--- src/rtl/xs3_bcd_seq.sv ---
// Sequenced Excess-3 to BCD converter: accepts a packed word, converts one digit
// per clock through a shared digit converter, and returns the packed BCD result.
module xs3_bcd_seq #(
   parameter int DIGITS = 4
) (
   input  logic                  clk,
   input  logic                  rst_n,
   input  logic                  in_valid,
   output logic                  in_ready,
   input  logic [4*DIGITS-1:0]   in_data,
   output logic                  out_valid,
   input  logic                  out_ready,
   output logic [4*DIGITS-1:0]   out_bcd,
   output logic [DIGITS-1:0]     out_err_mask,
   output logic                  out_err,
   output logic                  busy
);

   localparam int W  = 4 * DIGITS;
   localparam int IW = (DIGITS > 1) ? $clog2(DIGITS) : 1;
   localparam logic [IW-1:0] LAST_IDX = IW'(DIGITS - 1);

   typedef enum logic [1:0] {
      IDLE = 2'd0,
      CONV = 2'd1,
      DONE = 2'd2
   } state_t;

   state_t        state;
   state_t        state_nxt;
   logic [IW-1:0] idx;
   logic [W-1:0]  shift_q;
   logic [3:0]    dig_bcd;
   logic          dig_bad;

   // NOTE: sequential state uses non-blocking assignments so every register
   // samples the pre-edge values of its peers, independent of block order.
   always_ff @(posedge clk or negedge rst_n) begin
      if (!rst_n) state <= IDLE;
      else        state <= state_nxt;
   end

   // NOTE: every signal driven here gets a default first, so no path leaves a
   // value unassigned and no latch is inferred.
   always_comb begin
      state_nxt = state;
      in_ready  = 1'b0;
      out_valid = 1'b0;
      busy      = 1'b0;
      unique case (state)
         IDLE: begin
            in_ready = 1'b1;
            if (in_valid) state_nxt = CONV;
         end
         CONV: begin
            busy = 1'b1;
            if (idx == LAST_IDX) state_nxt = DONE;
         end
         DONE: begin
            busy      = 1'b1;
            out_valid = 1'b1;
            if (out_ready) state_nxt = IDLE;
         end
         default: state_nxt = IDLE;
      endcase
   end

   // Shared digit converter: always looks at the low nibble of the shift register.
   always_comb begin
      dig_bad = (shift_q[3:0] < 4'd3) || (shift_q[3:0] > 4'd12);
      dig_bcd = dig_bad ? 4'h0 : (shift_q[3:0] - 4'd3);
   end

   // NOTE: the datapath registers are few and small, so all of them are reset;
   // that makes the outputs well defined immediately after an aborted word.
   always_ff @(posedge clk or negedge rst_n) begin
      if (!rst_n) begin
         shift_q      <= '0;
         idx          <= '0;
         out_bcd      <= '0;
         out_err_mask <= '0;
      end else begin
         unique case (state)
            IDLE: begin
               if (in_valid) begin
                  shift_q      <= in_data;
                  idx          <= '0;
                  out_bcd      <= '0;
                  out_err_mask <= '0;
               end
            end
            CONV: begin
               shift_q <= shift_q >> 4;
               // Hold on the last digit instead of wrapping; accept reloads it.
               idx     <= (idx == LAST_IDX) ? idx : idx + 1'b1;
               for (int k = 0; k < DIGITS; k++) begin
                  if (idx == IW'(k)) begin
                     out_bcd[4*k +: 4] <= dig_bcd;
                     out_err_mask[k]   <= dig_bad;
                  end
               end
            end
            default: ;
         endcase
      end
   end

   assign out_err = |out_err_mask;

endmodule

--- config.mk ---
export PLATFORM = ihp-sg13g2
export DESIGN_NAME = xs3_bcd_seq
export DESIGN_NICKNAME = d
export VERILOG_FILES = /design/src/rtl/xs3_bcd_seq.sv
export SDC_FILE = /design/constraint.sdc
export NUM_CORES = 1
export LEC_CHECK = 0
export ABC_AREA = 1
export BUFFER_PORTS_ARGS = -buffer_cell sg13g2_buf_2
export CAP_MARGIN = 20
export CORE_MARGIN = 18
export CORE_UTILIZATION = 58
export DETAILED_ROUTE_END_ITERATION = 10
export GPL_ROUTABILITY_DRIVEN = 0
export PLACE_DENSITY = 0.87
export RECOVER_POWER = 100
export SETUP_SLACK_MARGIN = 0.5
export SLEW_MARGIN = 30
export SYNTH_ARGS = -nofsm -noshare
export SYNTH_HDL_FRONTEND = slang
export SYNTH_SLANG_ARGS = --single-unit
export TNS_END_PERCENT = 100
--- constraint.sdc ---
create_clock -name clk -period 2.3 [get_ports clk]
set_input_delay 0.115 -clock clk [delete_from_list [all_inputs] [get_ports clk]]
set_output_delay 0.115 -clock clk [all_outputs]
set_load 0.03 [all_outputs]
==> results.py, run 1 <==
metrics = {
    "floorplanning": {
        "nWellTaps": 0,
        "die_x_um": 111,
        "row_count": 19,
        "start_util_pct": 61.3,
        "die_area_um2": 12400,
        "die_h_um": 111,
        "core_area_um2": 5380,
        "io-pin-count": 44,
    },
    "setup_path": {
        "cpMostUsedCell": "nand2_1",
        "path_cells": "inv_1 > nand2_1 > buf_1 > inv_1 > nand2_1 > nand2_1 > buf_1 > nor2_1 > a21oi_1",
        "r2r_setup_slack_ns": 1.11,
        "slowest_stage": "dfrbpq_1",
        "critical-path-top-delay-family": "buffers and inverters",
        "arrival_ns": 1.29,
        "path_class": "reg -> reg",
        "crit_buf_inv": 4,
        "cp-end-kind": "flip-flop",
        "r2r_end": "out_bcd[3]",
        "startpoint": "state[1]",
        "endpoint": "out_bcd[3]",
        "crit_path_max_incr_delay_ns": 0.18,
        "cp_data_required_time_ns": 2.40,
        "r2r_start": "state[1]",
        "critPathMaxFanout": 8,
        "r2r_cells": 9,
        "cp-start-kind": "flip-flop",
        "crit_cells": 9,
    },
    "final_layout": {
        "n_antenna_cell": 0,
        "nets": 283,
        "utilization_pct": 70.6,
        "fin_cells": 261,
        "design_area_um2": 3800,
        "multi_input_area_um2": 1150,
        "area_delta_synth_final_pct": 15.3,
        "seq_area_um2": 1960,
        "fillers": 284,
        "drive_gt1_share_pct": 11.9,
    },
    "global_route": {
        "gr-total-overflow": 0,
        "track_usage_pct": 7.21,
        "grt_max_degree": 9,
        "grt_pass1_wl_mm": 9.62,
        "antenna_found_initial": 0,
        "grt_pass1_vias": 1551,
    },
    "sta": {
        "drv_slew": 0,
        "grt_setup_unrepaired": "no",
        "finalSetupTns_ns": 0,
        "finalSetupViolCount": 0,
        "finalHoldViolations": 0,
        "post-route-min-period_ns": 1.19,
        "fin_skew_ns": 0.00289,
        "worstMarginPinSlew_ns": 0.274,
        "drv_fanout": 0,
        "max-slew-margin-rel_pct": 89.1,
        "post-route-period-util_pct": 51.7,
        "fmaxAchievable_ghz": 0.842,
    },
    "synth": {
        "synth.net_count": 217,
        "synth_top_area_share_pct": 59.5,
        "yosysWarnings": 1,
        "ys_ff_latch": 40,
        "ys_seq_area_share_pct": 59.5,
        "synth.distinct_cells": 17,
        "syn_inst": 197,
        "synthTopCellsByArea": "dfrbpq_1, a21oi_1, nor2_1, nand2b_1, nand3_1",
        "yosysTopAreaCell": "dfrbpq_1",
        "avgSynthCellArea_um2": 16.7,
        "syn_area_um2": 3290,
    },
    "place": {
        "io_buffers": 43,
        "dp_cells": 252,
        "hpwl_mm": 4.59,
        "placed_area_um2": 3740,
    },
    "cts": {
        "ctsResizeCount": 0,
        "tritoncts": "built",
        "clock_sinks": 40,
        "insertion_delay_ns": 0.23,
        "cts_buffers": 9,
        "clk_pin_slew_ns": 0.04,
        "max-clock-path-buffers": 2,
        "h-tree-depth": 3,
        "clockRootBuffer": "buf_4",
        "cts_setup_buffers": 0,
        "postCtsHoldBufs": 0,
    },
    "drt": {
        "ant_nets": 0,
        "routed_via_density": 5.70,
        "wl_per_cell_um": 22.4,
        "drt-pass1-iter-count": 4,
        "drt-metal2-wl_mm": 3.12,
        "via_count": 1489,
        "wl_mm": 5.86,
        "wl_metal3_mm": 2.65,
        "drt_iter0_drc": 58,
        "wl_metal4_um": 96,
        "route.detailed.drc": 0,
    },
    "run_status": {
        "status": "finished, final reports clean",
    },
    "hold_path": {
        "min_path_cells": 3,
        "worstHoldPathType": "in -> reg",
    },
    "job": {
        "maxCapViolCount": 0,
    },
    "power_and_ir_drop": {
        "ir_drop_uv": 4900,
        "leakagePower_nw": 114,
        "powerDensity_nw_per_um2": 778,
    },
}
[tightest hold or removal path: stages]
cell     delay, ns
buf_2         0.06
nand3_1       0.04
o21ai_1       0.05
[where the power goes]
group          total, mW  internal [mW]  switching [mW]
registers           1.56           1.44           0.118
logic               1.10          0.351           0.749
clock network      0.294          0.143           0.151
total               2.96           1.94            1.02
[worst min path at each step]
stage | end | start | slack, ns
finish | shift_q[13] | in_data[13] | 0.07
global route | shift_q[14] | in_data[14] | 0.04
CTS | shift_q[13] | in_data[13] | 0.06
detailed placement | shift_q[15] | shift_q[15] | 0.29
global placement | shift_q[15] | shift_q[15] | 0.28
floorplan | idx[0] | rst_n | 0.21
[metrics by stage]
stage | power, mW | hold slack [ns] | setup slack [ns]
2_1_floorplan | 2.38 | 0.212 | 1.39
3_3_place_gp | 2.69 | 0.283 | 1.27
3_5_place_dp | 2.74 | 0.288 | 1.20
4_1_cts | 3.04 | 0.0605 | 1.19
5_1_grt | 3.16 | 0.0444 | 0.979
6_report | 2.96 | 0.0694 | 1.11
[cell type report]
cell class	count	area share (%)
Multi-Input combinational cell	137	30.3
Inverter	15	2.29
Sequential cell	40	51.6
Timing Repair Buffer	60	12.4
Clock buffer	9	3.44
[flip-flops by register name (all words and copies together) (netlist names)]
register,cells
state,2
shift_q,16
out_bcd,16
out_err_mask,4
idx,2
[synth_stat cells (all sizes together)]
cell type   n
a21oi      36
buf         5
dfrbpq     40
inv        15
nand2      16
nand2b     14
nand3      14
nor2       41
nor2b       1
o21ai      14
or4         1
[logic make-up (layout without fill, tap and decap cells)]
| group | after synthesis | count (layout) | share of synthesized area (%) |
|---|---|---|---|
| and+or+nand+nor | 87 | 87 | 21.9 |
| AOI/OAI and AO/OA | 50 | 50 | 13.8 |
| buffers and inverters | 20 | 84 | 4.90 |
| DFF | 40 | 40 | 59.5 |
[per-layer routing]
metal   up-vias  track usage (%)  share of wire [%]
Metal2      659             17.9                 53
Metal4        0                0                1.6
Metal5        -                0                  0
Metal3       22             11.7                 45
Metal1      808                -                  -
[placed cells by master, fill, tap and decap left out, drive strengths merged]
cell	synthesis	final
or4	1	1
inv	15	15
nand2b	14	14
buf	5	69
o21ai	14	14
nor2b	1	1
nand2	16	16
a21oi	36	36
nor2	41	41
dfrbpq	40	40
nand3	14	14
Note: power is estimated with default switching activity, not from simulation.
==> inputs of run 2 (changes only) <==
CORE_UTILIZATION = 48   (was 58)
PLACE_DENSITY = 0.76   (was 0.87)
clock period = 1.05 ns   (was 2.3 ns; I/O delays follow)
==> run 2 against run 1 <==
Net effect: combinational power rose to 4.3 times the previous value; worst hold slack worse by 0.047 ns; routed wire length up 42%; sequential cell count unchanged; maximum frequency up 18%; non-clock buffer count up 56; final cell count up 24%; first-iteration DRC count rose to 2.5 times the previous value; setup slack worse by 1.1 ns; critical endpoint is now out_bcd[12]; total power rose to 3.1 times the previous value; clock power rose to 2.5 times the previous value.
==> results.py, run 2 (same netlist as run 1, synthesis figures left out) <==
metrics = {
    "global_route": {
        "grt_max_degree": 9,
        "gr-total-overflow": 0,
        "grt_pass1_vias": 1716,
        "track_usage_pct": 7.20,
        "grt_pass1_wl_mm": 11.1,
        "antenna_found_initial": 0,
    },
    "floorplanning": {
        "start_util_pct": 50.3,
        "die_area_um2": 14100,
        "row_count": 21,
        "core_area_um2": 6550,
        "io-pin-count": 44,
        "die_h_um": 119,
        "nWellTaps": 0,
        "die_x_um": 119,
    },
    "sta": {
        "max-slew-margin-rel_pct": 90.4,
        "hold_slack_ns": 0.0227,
        "fin_skew_ns": 0.00372,
        "worstMarginPinSlew_ns": 0.241,
        "finalHoldViolations": 0,
        "post-route-min-period_ns": 1.01,
        "grt_setup_unrepaired": "yes",
        "finalSetupViolCount": 0,
        "finalSetupTns_ns": 0,
        "fmaxAchievable_ghz": 0.994,
        "post-route-period-util_pct": 95.8,
        "drv_fanout": 0,
        "fin_ws_ns": 0.0438,
        "drv_slew": 0,
    },
    "power_and_ir_drop": {
        "combinationalPowerShare_pct": 52.3,
        "p_sw_mw": 3.10,
        "seqPwrFrac_pct": 39.5,
        "p_total_mw": 9.06,
        "p_int_mw": 5.96,
        "switching_share_pct": 34.2,
        "ir_drop_uv": 12700,
        "p_clk_share_pct": 8.2,
        "leakagePower_nw": 146,
        "powerDensity_nw_per_um2": 1770,
    },
    "final_layout": {
        "design_area_um2": 5130,
        "largestRegisters": "out_bcd x16, shift_q x16, out_err_mask x4",
        "seq_area_um2": 1970,
        "layout_common_cells": "buf_1, dfrbpq_1, buf_2, nor2_2, buf_8",
        "layout_commonest_cell": "buf_1",
        "fillers": 238,
        "drive_gt1_share_pct": 42.6,
        "multi_input_area_um2": 1360,
        "n_antenna_cell": 0,
        "nets": 339,
        "fin_cells": 324,
        "area_delta_synth_final_pct": 55.6,
        "utilization_pct": 78.2,
    },
    "cts": {
        "tritoncts": "built",
        "max-clock-path-buffers": 2,
        "clock_sinks": 40,
        "h-tree-depth": 3,
        "clk_pin_slew_ns": 0.04,
        "insertion_delay_ns": 0.22,
        "clockRootBuffer": "buf_4",
        "cts_buffers": 9,
    },
    "drt": {
        "route.detailed.drc": 0,
        "wl_metal3_mm": 3.07,
        "drt_iter0_drc": 147,
        "wl_mm": 8.34,
        "ant_nets": 0,
        "drt-pass1-iter-count": 4,
        "wl_per_cell_um": 25.8,
        "drt-metal2-wl_mm": 4.68,
        "routed_via_density": 5.75,
        "via_count": 1864,
        "wl_metal4_um": 553,
    },
    "setup_path": {
        "crit_buf_inv": 1,
        "slowest_stage": "dfrbpq_1",
        "cp_data_required_time_ns": 1.15,
        "arrival_ns": 1.11,
        "critical-path-top-delay-family": "compound AO/OA/AOI/OAI gates",
        "cp-end-kind": "flip-flop",
        "cp-start-kind": "flip-flop",
        "crit_path_max_incr_delay_ns": 0.25,
        "path_cells": "nand2_1 > o21ai_1 > buf_4 > nor2_2 > a21oi_1",
        "critPathMaxFanout": 8,
        "path_class": "reg -> reg",
    },
    "place": {
        "placed_area_um2": 3850,
        "dp_cells": 257,
        "hpwl_mm": 4.65,
        "pre_cts_ws_ns": 0.112,
        "io_buffers": 43,
    },
    "job": {
        "maxCapViolCount": 0,
    },
    "hold_path": {
        "worstHoldPathType": "in -> reg",
    },
    "run_status": {
        "status": "finished, final reports clean",
    },
}
-- run 2: routing by layer --
metal / vias up / track usage [%] / share of wire (%)
Metal5: - / 0 / 0.48
Metal2: 845 / 20.3 / 56
Metal1: 938 / - / -
Metal3: 77 / 9.82 / 37
Metal4: 4 / 0.0674 / 6.6
-- run 2: final cells by class --
class                      count  area share [%]
sequential                    40            38.4
timing repair buffer         116            29.5
multi-input combinational    137            26.6
clock buffer                  16            3.54
inverter                      15            1.91
-- run 2: what timing repair did --
action                     4_1_cts  5_1_grt
hold buffers                     4        0
gates resized for setup        106       26
setup endpoints to repair       64       64
hold endpoints to repair         4        0
gates cloned                     0        0
setup buffers                   25       22
pin swaps                        9        8
-- run 2: path summary, 6_finish.rpt --
path / cells past startpoint / to / slack, ns / from
worst max-delay path: 5 / out_bcd[12] / 0.04 / idx[1]
worst min-delay path: 3 / shift_q[9] / 0.02 / in_data[9]
worst max register to register: 5 / out_bcd[12] / 0.04 / idx[1]
worst min register to register: 2 / shift_q[15] / 0.29 / shift_q[15]
max in group asynchronous: 3 / shift_q[15] / 0.48 / rst_n
min in group asynchronous: 1 / shift_q[14] / 0.18 / rst_n
-- run 2: tightest hold or removal path, cell delays in order --
cell and delay (ns):
buf_2 0.06, a21oi_2 0.06, a21oi_2 0.04
-- run 2: power groups by stage --
stage / registers [mW] / clock network, mW / logic (mW)
2_1_floorplan: 3.77 / 0 / 1.55
3_3_place_gp: 3.47 / 0 / 2.67
3_5_place_dp: 3.49 / 0 / 2.72
4_1_cts: 3.60 / 0.751 / 4.06
5_1_grt: 3.63 / 0.810 / 5.08
6_report: 3.58 / 0.742 / 4.74
==> inputs of run 3 (changes only) <==
ABC_AREA = unset   (was 1)
CORE_UTILIZATION = 49   (was 48)
PLACE_DENSITY = 0.78   (was 0.76)
==> run 3 against run 2 <==
Net effect: via count decreased by 4.4%; die area about the same; sequential cell count unchanged; critical path depth increased by 1.
==> results.py, run 3 <==
metrics = {
    "floorplanning": {
        "io-pin-count": 44,
        "row_count": 21,
        "nWellTaps": 0,
        "die_h_um": 119,
        "die_area_um2": 14100,
        "core_area_um2": 6550,
        "start_util_pct": 51.3,
        "die_x_um": 119,
    },
    "setup_path": {
        "r2r_cells": 6,
        "crit_cells": 6,
        "crit_buf_inv": 3,
        "arrival_ns": 1.07,
        "crit_path_max_incr_delay_ns": 0.22,
        "slowest_stage": "dfrbpq_1",
        "path_class": "reg -> reg",
        "cp-end-kind": "flip-flop",
        "critical-path-top-delay-family": "buffers and inverters",
        "cp-start-kind": "flip-flop",
        "cp_data_required_time_ns": 1.12,
        "cpMostUsedCell": "buf_8",
        "path_cells": "buf_8 > buf_8 > buf_1 > nor2_2 > a22oi_1 > o21ai_1",
        "critPathMaxFanout": 5,
    },
    "global_route": {
        "gr-total-overflow": 0,
        "antenna_found_initial": 0,
        "track_usage_pct": 7.37,
        "grt_max_degree": 9,
        "grt_pass1_wl_mm": 11.3,
        "grt_pass1_vias": 1751,
    },
    "job": {
        "maxCapViolCount": 0,
    },
    "cts": {
        "clockRootBuffer": "buf_4",
        "clock_sinks": 40,
        "max-clock-path-buffers": 2,
        "tritoncts": "built",
        "cts_buffers": 9,
        "h-tree-depth": 3,
        "clk_pin_slew_ns": 0.04,
        "insertion_delay_ns": 0.23,
    },
    "sta": {
        "post-route-period-util_pct": 94.7,
        "grt_setup_unrepaired": "yes",
        "finalSetupViolCount": 0,
        "worstMarginPinSlew_ns": 0.225,
        "drv_fanout": 0,
        "fmaxAchievable_ghz": 1.01,
        "drv_slew": 0,
        "fin_skew_ns": 0.00700,
        "post-route-min-period_ns": 0.995,
        "max-slew-margin-rel_pct": 91.0,
        "finalSetupTns_ns": 0,
        "finalHoldViolations": 0,
    },
    "drt": {
        "routed_via_density": 5.88,
        "wl_per_cell_um": 25.0,
        "drt-pass1-iter-count": 4,
        "via_count": 1782,
        "route.detailed.drc": 0,
        "wl_mm": 7.57,
        "drt_iter0_drc": 115,
        "ant_nets": 0,
    },
    "synth": {
        "yosys_most_used_dff": "dfrbpq_1",
        "avgSynthCellArea_um2": 17.3,
        "synthTopCellsByCount": "o21ai_1, dfrbpq_1, nand2_1, a22oi_1, nor2b_1",
        "synth.distinct_cells": 20,
        "syn_area_um2": 3360,
        "syn_inst": 194,
        "yosysWarnings": 1,
        "synthTopCellsByArea": "dfrbpq_1, o21ai_1, nand2_1, a22oi_1, nor2b_1",
        "ys_ff_latch": 40,
        "synth_most_common_cell": "o21ai_1",
        "synth_top_area_share_pct": 58.3,
        "ys_seq_area_share_pct": 58.3,
        "synth.net_count": 214,
        "yosysTopAreaCell": "dfrbpq_1",
    },
    "final_layout": {
        "layout_common_cells": "buf_1, o21ai_1, dfrbpq_1, nand2_1, buf_8",
        "layout_commonest_cell": "buf_1",
        "n_antenna_cell": 0,
        "nets": 318,
        "drive_gt1_share_pct": 30.7,
        "design_area_um2": 4810,
        "largestRegisters": "out_bcd x16, shift_q x16, out_err_mask x4",
        "area_delta_synth_final_pct": 43.0,
    },
    "place": {
        "hpwl_mm": 4.77,
        "io_buffers": 43,
        "placed_area_um2": 3840,
    },
    "power_and_ir_drop": {
        "ir_drop_uv": 13000,
        "powerDensity_nw_per_um2": 1400,
        "leakagePower_nw": 151,
    },
    "hold_path": {
        "min_path_cells": 3,
        "worstHoldPathType": "in -> reg",
    },
    "run_status": {
        "status": "finished, final reports clean",
    },
}
## run 3: changes by cell type in the layout (fill, tap and decap cells not counted), moves of 5 or more
cell / before / now
a21oi_1: 21 / 2
inv_1: 12 / 5
nand2b_1: 13 / 0
nand2_1: 9 / 32
a22oi_1: 0 / 21
nor2_2: 29 / 3
nor2b_1: 1 / 12
nor2b_2: 0 / 5
nand3_1: 14 / 1
o21ai_1: 14 / 42
buf_2: 30 / 20
nor2_1: 12 / 3
a21oi_2: 15 / 1
## run 3: cell type report
type,instances,area (µm²)
fillers,302,1750
multi-input cells,140,1320
inverters,6,34.5
repair buffers,101,1300
clock buffers,16,181
flip-flops and latches,40,1970
## run 3: repair_timing
item                       CTS  global route
hold buffers                 1             0
hold endpoints to repair     1             0
pin swaps                   11             9
setup buffers               33             6
setup endpoints to repair   64            64
gates resized for setup     90            21
## run 3: worst paths after layout
check	startpoint	end	slack (ns)
min in group asynchronous	rst_n	idx[1]	0.12
max	state[1]	shift_q[12]	0.06
min	in_data[15]	shift_q[15]	0.05
max in group asynchronous	rst_n	out_bcd[10]	0.40
min reg2reg	shift_q[4]	shift_q[4]	0.30
max reg2reg	state[1]	shift_q[12]	0.06
## run 3: tightest hold or removal path, stage by stage
cell	delay (ns)
buf_2	0.06
a22oi_1	0.07
o21ai_1	0.06
## run 3: routing by layer
layer | part of all wire (%) | global-route usage, % | routed length (µm)
Metal2 | 53 | 20.0 | 4000
Metal3 | 42 | 10.7 | 3190
Metal4 | 5.0 | 0 | 375
Metal5 | 0 | 0 | 0
## run 3: stage by stage
stage	cells	total power, mW	hold WS (ns)	util, %	worst slack [ns]
5_1_grt	303	7.07	0.0419	73.3	0.0214
4_1_cts	297	6.67	0.0365	73.0	0.171
3_5_place_dp	247	4.99	0.199	58.5	0.133
2_1_floorplan	194	4.46	0.134	-	0.272
6_report	303	6.74	0.0518	73.3	0.0554
3_3_place_gp	247	4.92	0.197	58.5	0.170
## run 3: cell families (layout without fill, tap and decap cells)
logic type / Yosys count / count (layout) / synth area share [%]
AND/OR/NAND/NOR: 73 / 73 / 18.6
AO/OA/AOI/OAI: 66 / 66 / 18.9
flip-flops: 40 / 40 / 58.3
buffers and inverters: 14 / 123 / 3.72
XOR/XNOR: 1 / 1 / 0.432
## run 3: power breakdown
group | internal [mW] | switching [mW]
Clock | 0.389 | 0.363
Combinational | 1.41 | 1.37
Sequential | 2.87 | 0.334
Total | 4.67 | 2.07
